--- src/rtl/main_memory_responder_if.sv ---
// -----------------------------------------------------------------------------
// main_memory_responder_if
//   Backing-store bus between a cache controller (master) and the
//   main-memory responder (slave).
//
//   Signals
//     RAMreadEnable   master->slave  read request, held until dataReady seen
//     RAMwriteEnable  master->slave  single-cycle write strobe
//     addr            master->slave  word address
//     dataIn          master->slave  write data, valid with RAMwriteEnable
//     dataOut         slave->master  registered read data
//     dataReady       slave->master  one-cycle read-completion pulse
//     busy            slave->master  read in progress
//     protocolErr     slave->master  sticky protocol-violation flag
// -----------------------------------------------------------------------------
interface main_memory_responder_if #(
  parameter int ramWidth = 8,
  parameter int addrSize = 8
) ();

  logic                RAMreadEnable;
  logic                RAMwriteEnable;
  logic [addrSize-1:0] addr;
  logic [ramWidth-1:0] dataIn;
  logic [ramWidth-1:0] dataOut;
  logic                dataReady;
  logic                busy;
  logic                protocolErr;

  modport master (
    output RAMreadEnable,
    output RAMwriteEnable,
    output addr,
    output dataIn,
    input  dataOut,
    input  dataReady,
    input  busy,
    input  protocolErr
  );

  modport slave (
    input  RAMreadEnable,
    input  RAMwriteEnable,
    input  addr,
    input  dataIn,
    output dataOut,
    output dataReady,
    output busy,
    output protocolErr
  );

endinterface

--- src/rtl/main_memory_responder.sv ---
// -----------------------------------------------------------------------------
// main_memory_responder
//   RAM-side responder for the cache controller's backing store. Models a slow
//   DRAM-like array: writes complete in the cycle they are strobed, reads
//   complete after a fixed number of clock edges with a one-cycle dataReady
//   pulse.
//
//   Parameters
//     ramWidth     data word width in bits
//     addrSize     address width; array depth is 2**addrSize words
//     readLatency  edges from read capture to dataReady rise, 1..255
//
//   Ports
//     clk    system clock, all state updates on the rising edge
//     rst_n  asynchronous active-low reset (array contents are kept)
//     bus    slave side of main_memory_responder_if
//
//   Read timing (readLatency = L)
//     E0        request captured in IDLE, counter loaded with L-1
//     E1..EL-1  counter counts down in WAIT
//     EL        counter is zero: dataOut loaded, dataReady set, go DONE
//     EL+1      dataReady cleared, back to IDLE
//   busy is therefore high for L+1 cycles per read.
//
//   Protocol errors (sticky until reset)
//     - both enables high in IDLE: the write wins, the read is retried
//       next cycle if the initiator still holds it
//     - a write while a read is in flight: the write is dropped
// -----------------------------------------------------------------------------
module main_memory_responder #(
  parameter int ramWidth    = 8,
  parameter int addrSize    = 8,
  parameter int readLatency = 3
) (
  input  logic clk,
  input  logic rst_n,
  main_memory_responder_if.slave bus
);

  localparam int DEPTH = 2 ** addrSize;

  // One-hot state encoding.
  localparam logic [2:0] S_IDLE = 3'b001;
  localparam logic [2:0] S_WAIT = 3'b010;
  localparam logic [2:0] S_DONE = 3'b100;

  // Value loaded into the countdown on capture. The WAIT state spends one
  // edge per count plus the edge that sees zero, giving exactly readLatency
  // edges from capture to dataReady.
  localparam logic [7:0] LAT_LOAD = 8'(readLatency - 1);

  // ---------------------------------------------------------------------------
  // State
  // ---------------------------------------------------------------------------
  logic [2:0]          r_state;
  logic [7:0]          r_cnt;
  logic [addrSize-1:0] r_rd_addr;
  logic [ramWidth-1:0] r_data_out;
  logic                r_data_ready;
  logic                r_proto_err;

  logic [ramWidth-1:0] r_mem [DEPTH];

  // ---------------------------------------------------------------------------
  // Request decode
  // ---------------------------------------------------------------------------
  logic w_idle;
  logic w_busy;
  logic w_write_accept;
  logic w_read_start;
  logic w_proto_err;

  assign w_idle = r_state[0];
  assign w_busy = r_state[1] | r_state[2];

  // Writes land only in IDLE; in WAIT/DONE they are discarded.
  assign w_write_accept = bus.RAMwriteEnable & w_idle;

  // A write in the same cycle takes priority over a read request.
  assign w_read_start = bus.RAMreadEnable & ~bus.RAMwriteEnable & w_idle;

  // Either a write colliding with a read request in IDLE, or any write
  // while a read is outstanding.
  assign w_proto_err = bus.RAMwriteEnable & (bus.RAMreadEnable | w_busy);

  // ---------------------------------------------------------------------------
  // Storage array
  // ---------------------------------------------------------------------------
  // NOTE: the array has no reset branch; clearing it would turn the RAM into
  // a huge flop bank, and the contents must survive rst_n anyway.
  always_ff @(posedge clk) begin
    if (w_write_accept) begin
      r_mem[bus.addr] <= bus.dataIn;
    end
  end

  // ---------------------------------------------------------------------------
  // Read sequencer
  // ---------------------------------------------------------------------------
  // NOTE: every register below is assigned with <= so all of them see the
  // pre-edge values of each other, exactly like the flops they become.
  always_ff @(posedge clk or negedge rst_n) begin
    if (!rst_n) begin
      r_state      <= S_IDLE;
      r_cnt        <= '0;
      r_rd_addr    <= '0;
      r_data_out   <= '0;
      r_data_ready <= 1'b0;
      r_proto_err  <= 1'b0;
    end else begin
      // dataReady is a single-cycle pulse; only the WAIT->DONE edge sets it.
      r_data_ready <= 1'b0;

      if (w_proto_err) begin
        r_proto_err <= 1'b1;
      end

      case (r_state)
        S_IDLE: begin
          if (w_read_start) begin
            r_rd_addr <= bus.addr;
            r_cnt     <= LAT_LOAD;
            r_state   <= S_WAIT;
          end
        end

        S_WAIT: begin
          // The address is frozen in r_rd_addr; bus.addr may wander freely
          // and a dropped RAMreadEnable does not cancel the access.
          if (r_cnt != 8'd0) begin
            r_cnt <= r_cnt - 8'd1;
          end else begin
            r_data_out   <= r_mem[r_rd_addr];
            r_data_ready <= 1'b1;
            r_state      <= S_DONE;
          end
        end

        S_DONE: begin
          // A request still held here is not captured; it is picked up on
          // the next edge once back in IDLE.
          r_state <= S_IDLE;
        end

        default: begin
          r_state <= S_IDLE;
        end
      endcase
    end
  end

  // ---------------------------------------------------------------------------
  // Outputs
  // ---------------------------------------------------------------------------
  assign bus.dataOut     = r_data_out;
  assign bus.dataReady   = r_data_ready;
  assign bus.busy        = w_busy;
  assign bus.protocolErr = r_proto_err;

  // ---------------------------------------------------------------------------
  // Structural invariants
  // ---------------------------------------------------------------------------
  a_state_onehot : assert property (
    @(posedge clk) disable iff (!rst_n) $onehot(r_state)
  );

  // The pulse register and the DONE state move in lockstep.
  a_ready_in_done : assert property (
    @(posedge clk) disable iff (!rst_n) r_data_ready == r_state[2]
  );

endmodule

--- src/flat_wrapper.sv ---
// flat-port wrapper written by rule: the top's interface ports become plain ports
module main_memory_responder_flat 
#(
  parameter int ramWidth    = 8,
  parameter int addrSize    = 8,
  parameter int readLatency = 3
)
  (clk, rst_n, bus_RAMreadEnable, bus_RAMwriteEnable, bus_addr, bus_dataIn, bus_dataOut, bus_dataReady, bus_busy, bus_protocolErr);
  main_memory_responder_if #(.ramWidth(ramWidth), .addrSize(addrSize)) bus_i ();
  input  logic clk;
  input  logic rst_n;
  input wire logic [$bits(bus_i.RAMreadEnable)-1:0] bus_RAMreadEnable;
  input wire logic [$bits(bus_i.RAMwriteEnable)-1:0] bus_RAMwriteEnable;
  input wire logic [$bits(bus_i.addr)-1:0] bus_addr;
  input wire logic [$bits(bus_i.dataIn)-1:0] bus_dataIn;
  output wire logic [$bits(bus_i.dataOut)-1:0] bus_dataOut;
  output wire logic [$bits(bus_i.dataReady)-1:0] bus_dataReady;
  output wire logic [$bits(bus_i.busy)-1:0] bus_busy;
  output wire logic [$bits(bus_i.protocolErr)-1:0] bus_protocolErr;
  assign bus_i.RAMreadEnable = bus_RAMreadEnable;
  assign bus_i.RAMwriteEnable = bus_RAMwriteEnable;
  assign bus_i.addr = bus_addr;
  assign bus_i.dataIn = bus_dataIn;
  assign bus_dataOut = bus_i.dataOut;
  assign bus_dataReady = bus_i.dataReady;
  assign bus_busy = bus_i.busy;
  assign bus_protocolErr = bus_i.protocolErr;
  main_memory_responder #(.ramWidth(ramWidth), .addrSize(addrSize), .readLatency(readLatency)) u_core (.clk(clk), .rst_n(rst_n), .bus(bus_i));
endmodule
--- config.mk ---
export PLATFORM = ihp-sg13g2
export DESIGN_NAME = main_memory_responder_flat
export DESIGN_NICKNAME = d
export VERILOG_FILES = /design/src/rtl/main_memory_responder_if.sv /design/src/rtl/main_memory_responder.sv /design/src/flat_wrapper.sv
export SDC_FILE = /design/constraint.sdc
export NUM_CORES = 2
export LEC_CHECK = 0
export BUFFER_PORTS_ARGS = -buffer_cell sg13g2_buf_4
export CAP_MARGIN = 20
export CORE_MARGIN = 20
export CORE_UTILIZATION = 30
export CTS_CLUSTER_SIZE = 6
export DETAILED_ROUTE_END_ITERATION = 8
export GPL_TIMING_DRIVEN = 0
export MAX_ROUTING_LAYER = Metal4
export PLACE_DENSITY_LB_ADDON = 0.12
export SLEW_MARGIN = 40
export SYNTH_ARGS = -nofsm -noshare
export SYNTH_HDL_FRONTEND = slang
export SYNTH_SLANG_ARGS = --single-unit
export TNS_END_PERCENT = 100
--- constraint.sdc ---
create_clock -name clk -period 1.6 [get_ports clk]
set_clock_uncertainty 0.2 [all_clocks]
set_input_delay 0.16 -clock clk [delete_from_list [all_inputs] [get_ports clk]]
set_output_delay 0.16 -clock clk [all_outputs]
set_load 0.02 [all_outputs]
==> run_results.csv <==
group,metric,value,unit
status,outcome,"finished with violations",
status,violations,"fanout limit, setup timing",
global_routing,grt_usage,18.5,%
job,cap_violations,0,
sta,tightest_slew,0.771,ns
die,pin_count,31,
placed_design,place_ws,-3.99,ns
finish,regArea,0.102,mm2
finish,num-fill-cells,34810,
worst_setup_path,cp_cell_sequence,"buf_4 -> buf_8 -> buf_1 -> nor2b_1 -> buf_1 -> a22oi_1 -> nand2_2 -> nand4_1 -> nand4_1",
clocking,cts-buffers-inserted,416,
global_routing,grt-ovfl-total,0,
placed_design,dp_hpwl,574000,um
detailed_routing,num_vias,66092,
power,power_density,592,mW/mm2
placed_design,dp.cells,8980,
die,std_cell_rows,204,
sta,finalCriticalPeriod,2.95,ns
sta,fin_ws,-1.35,ns
sta,drv_fanout,7,
worst_setup_path,reg2reg_from,"u_core.r_rd_addr[4]$_DFFE_PN0P_",
power,ir_worst_vdd,24.7,mV
sta,whs,0.111,ns
sta,relSlewSlack,69.3,%
synthesis,synth-simple-area-share,3.05,%
worst_setup_path,cp-end-kind,"flip-flop",
sta,layout_worst_path_cycle_share,184,%
clocking,clockRootBuffer,"buf_16",
synthesis,yosys_warnings,1,
sta,setup-violations-final,2035,
finish,final_common_cell,"mux2_1",
clocking,insertion_delay,0.53,ns
synthesis,syn_inst,6417,
finish,fin_cells,9720,
finish,final_cell_area,0.233,mm2
worst_setup_path,critPathRequiredTime,1.77,ns
worst_setup_path,worstPathArrival,3.12,ns
synthesis,synth-seq-area-share,56.3,%
worst_hold_path,hp-start,"u_core.r_cnt[7]$_DFFE_PN0P_",
worst_setup_path,critPathKind,"flip-flop to flip-flop",
die,dieArea,0.666,mm2
global_routing,grt_max_degree,17,
die,die_w,816,um
worst_setup_path,r2r_cells,9,
finish,drive_gt1_share,15.7,%
clocking,ctsHtreeMaxLevel,6,
finish,multi_input_area,0.0680,mm2
worst_hold_path,hold_class,"flip-flop to flip-flop",
clocking,clkTransAtPathRegs,0.03,ns
worst_setup_path,critPathMaxFanout,8,
placed_design,finalWeightedCongestion,0.660,
detailed_routing,drt_pass1_iterations,5,
synthesis,synth_compound_area_share,1.14,%
detailed_routing,wl_per_cell,74.0,um
sta,rsz0062_at_grt,"true",
worst_setup_path,crit_family,"simple AND/OR/NAND/NOR gates",
synthesis,ys_types,41,
die,die_h,816,um
synthesis,muxShareOfSynthArea,33.2,%
worst_setup_path,slowest_stage,"nand4_1",
power,leakagePower,24800,nW
sta,finalHoldViolations,0,
detailed_routing,vias_per_cell,6.80,
clocking,cts_buffer_depth,4,
detailed_routing,wirelength,719000,um
sta,setup_tns,-463.93,ns
detailed_routing,metal4_wirelength,35500,um
detailed_routing,drtIter0Drc,5683,
worst_setup_path,slowest_delay,0.64,ns
finish,area_growth,28.9,%
detailed_routing,dr_wl_metal3,352000,um
die,tap-cell-count,0,
placed_design,place_area,0.201,mm2
worst_setup_path,critPathLaunchType,"flip-flop",
worst_setup_path,r2r_slack,-1.35,ns
worst_hold_path,hold_end,"u_core.r_cnt[7]$_DFFE_PN0P_",
global_routing,antenna_found_initial,51,
worst_setup_path,path_buf_inv,4,
finish,nets,9674,
detailed_routing,drc,0,
detailed_routing,wl_metal2,332000,um
clocking,clock_sinks,2077,
global_routing,grt_pass1_wl,895000,um
sta,timing.fmax,339,MHz
synthesis,synth_xor_area_share,0.00803,%
placed_design,port_buffers,14,
synthesis,syn_area,0.181,mm2
synthesis,ys_seq_elements,2077,
finish,layout_common_cells,"mux2_1, dfrbpq_1, tiehi, buf_16, buf_1",
sta,drv_slew,0,
detailed_routing,ant_nets,0,
worst_hold_path,min_path_cells,2,
worst_setup_path,reg2reg_to,"u_core.bus.dataOut[1]$_DFFE_PN0P_",
clocking,tritoncts,"built",
die,fp.coreArea,0.598,mm2
synthesis,avgSynthCellArea,28.2,um2
global_routing,grt_pass1_vias,67601,
die,initial_utilization,30.2,%
synthesis,synth_comb_area_leader,"multiplexers",
==> how the worst max path moves through the flow <==
stage,startpoint,to,depth (start not counted)
3_3_place_gp,u_core.r_rd_addr[0]$_DFFE_PN0P_,u_core.bus.dataOut[1]$_DFFE_PN0P_,10
4_1_cts,u_core.r_rd_addr[0]$_DFFE_PN0P_,u_core.bus.dataOut[1]$_DFFE_PN0P_,14
3_5_place_dp,u_core.r_rd_addr[3]$_DFFE_PN0P_,u_core.bus.dataOut[4]$_DFFE_PN0P_,14
6_report,u_core.r_rd_addr[4]$_DFFE_PN0P_,u_core.bus.dataOut[1]$_DFFE_PN0P_,9
5_1_grt,u_core.r_rd_addr[0]$_DFFE_PN0P_,u_core.bus.dataOut[1]$_DFFE_PN0P_,13
2_1_floorplan,u_core.r_rd_addr[2]$_DFFE_PN0P_,u_core.bus.dataOut[3]$_DFFE_PN0P_,10
==> synthesized netlist by cell type, drive strengths merged <==
master	instances	share of area [%]
a21o	4	0.028
a21oi	31	0.16
a221oi	49	0.39
a22oi	26	0.16
and2	69	0.35
and3	5	0.035
and4	1	0.0080
buf	791	6.2
dfrbpq	2077	56
inv	18	0.065
mux2	2149	22
mux4	552	12
nand2	268	1.2
nand2b	73	0.37
nand3	26	0.13
nand3b	6	0.042
nand4	23	0.14
nor2	71	0.29
nor2b	34	0.18
nor3	33	0.17
nor4	11	0.078
o21ai	81	0.41
or2	11	0.055
or3	3	0.021
or4	3	0.024
tiehi	1	0.0040
xor2	1	0.0080
==> where the power goes <==
group	switching (mW)	internal (mW)
clock	19.7	41.0
combinational	4.10	2.56
sequential	0.0229	70.4
==> state kept, by name, summed over array words and instances, names as in the netlist <==
register and cells:
u_core.bus.dataOut 8, u_core.bus.dataReady 1, u_core.bus.protocolErr 1, u_core.r_cnt 8, u_core.r_mem 2048, u_core.r_rd_addr 8, u_core.r_state 3
==> worst reg2reg max path: cells and delay by family, from the launching register on <==
family | cells | stage delay (ns)
AO/OA/AOI/OAI | 1 | 0.51
flip-flops | 1 | 0.17
buffers and inverters | 4 | 0.87
AND/OR/NAND/NOR | 4 | 1.06
==> routing by layer <==
metal	vias to the layer above	track usage (%)	share of wire (%)
Metal1	30296	-	-
Metal2	33337	29.5	46
Metal3	2459	24.0	49
Metal4	0	0.780	4.9
Metal5	-	-	0
==> through the flow <==
stage | power (mW) | utilization [%]
6_report | 138 | 38.9
5_1_grt | 140 | 38.9
4_1_cts | 137 | 38.4
3_5_place_dp | 76.8 | 33.6
3_3_place_gp | 76.0 | 32.8
2_1_floorplan | 73.8 | -
==> layout make-up <==
cell class                      count  area share, %
Clock buffer                      457           8.83
Clock inverter                      2        0.00701
Sequential cell                  2077           43.7
Inverter                           18         0.0584
Timing Repair Buffer              776           5.77
Multi-Input combinational cell   3530           29.2
Antenna cell                       25         0.0584
Tie cell                         2048           6.38
Buffer                            787           6.01
==> timing repair <==
item,CTS,global route
hold endpoints to repair,115,15
hold buffers,27,7
cloned,0,0
pin swaps,68,56
endpoints found under the setup margin,2061,2061
gates resized for setup,723,212
setup buffers,134,94
==> cells by family after synthesis <==
family                    Yosys count
other                               1
muxes                            2701
DFF                              2077
AOI/OAI and AO/OA                 191
buffers and inverters             809
xor gates and xnor gates            1
and+or+nand+nor                   637
Power figures use the tool's default switching activity.
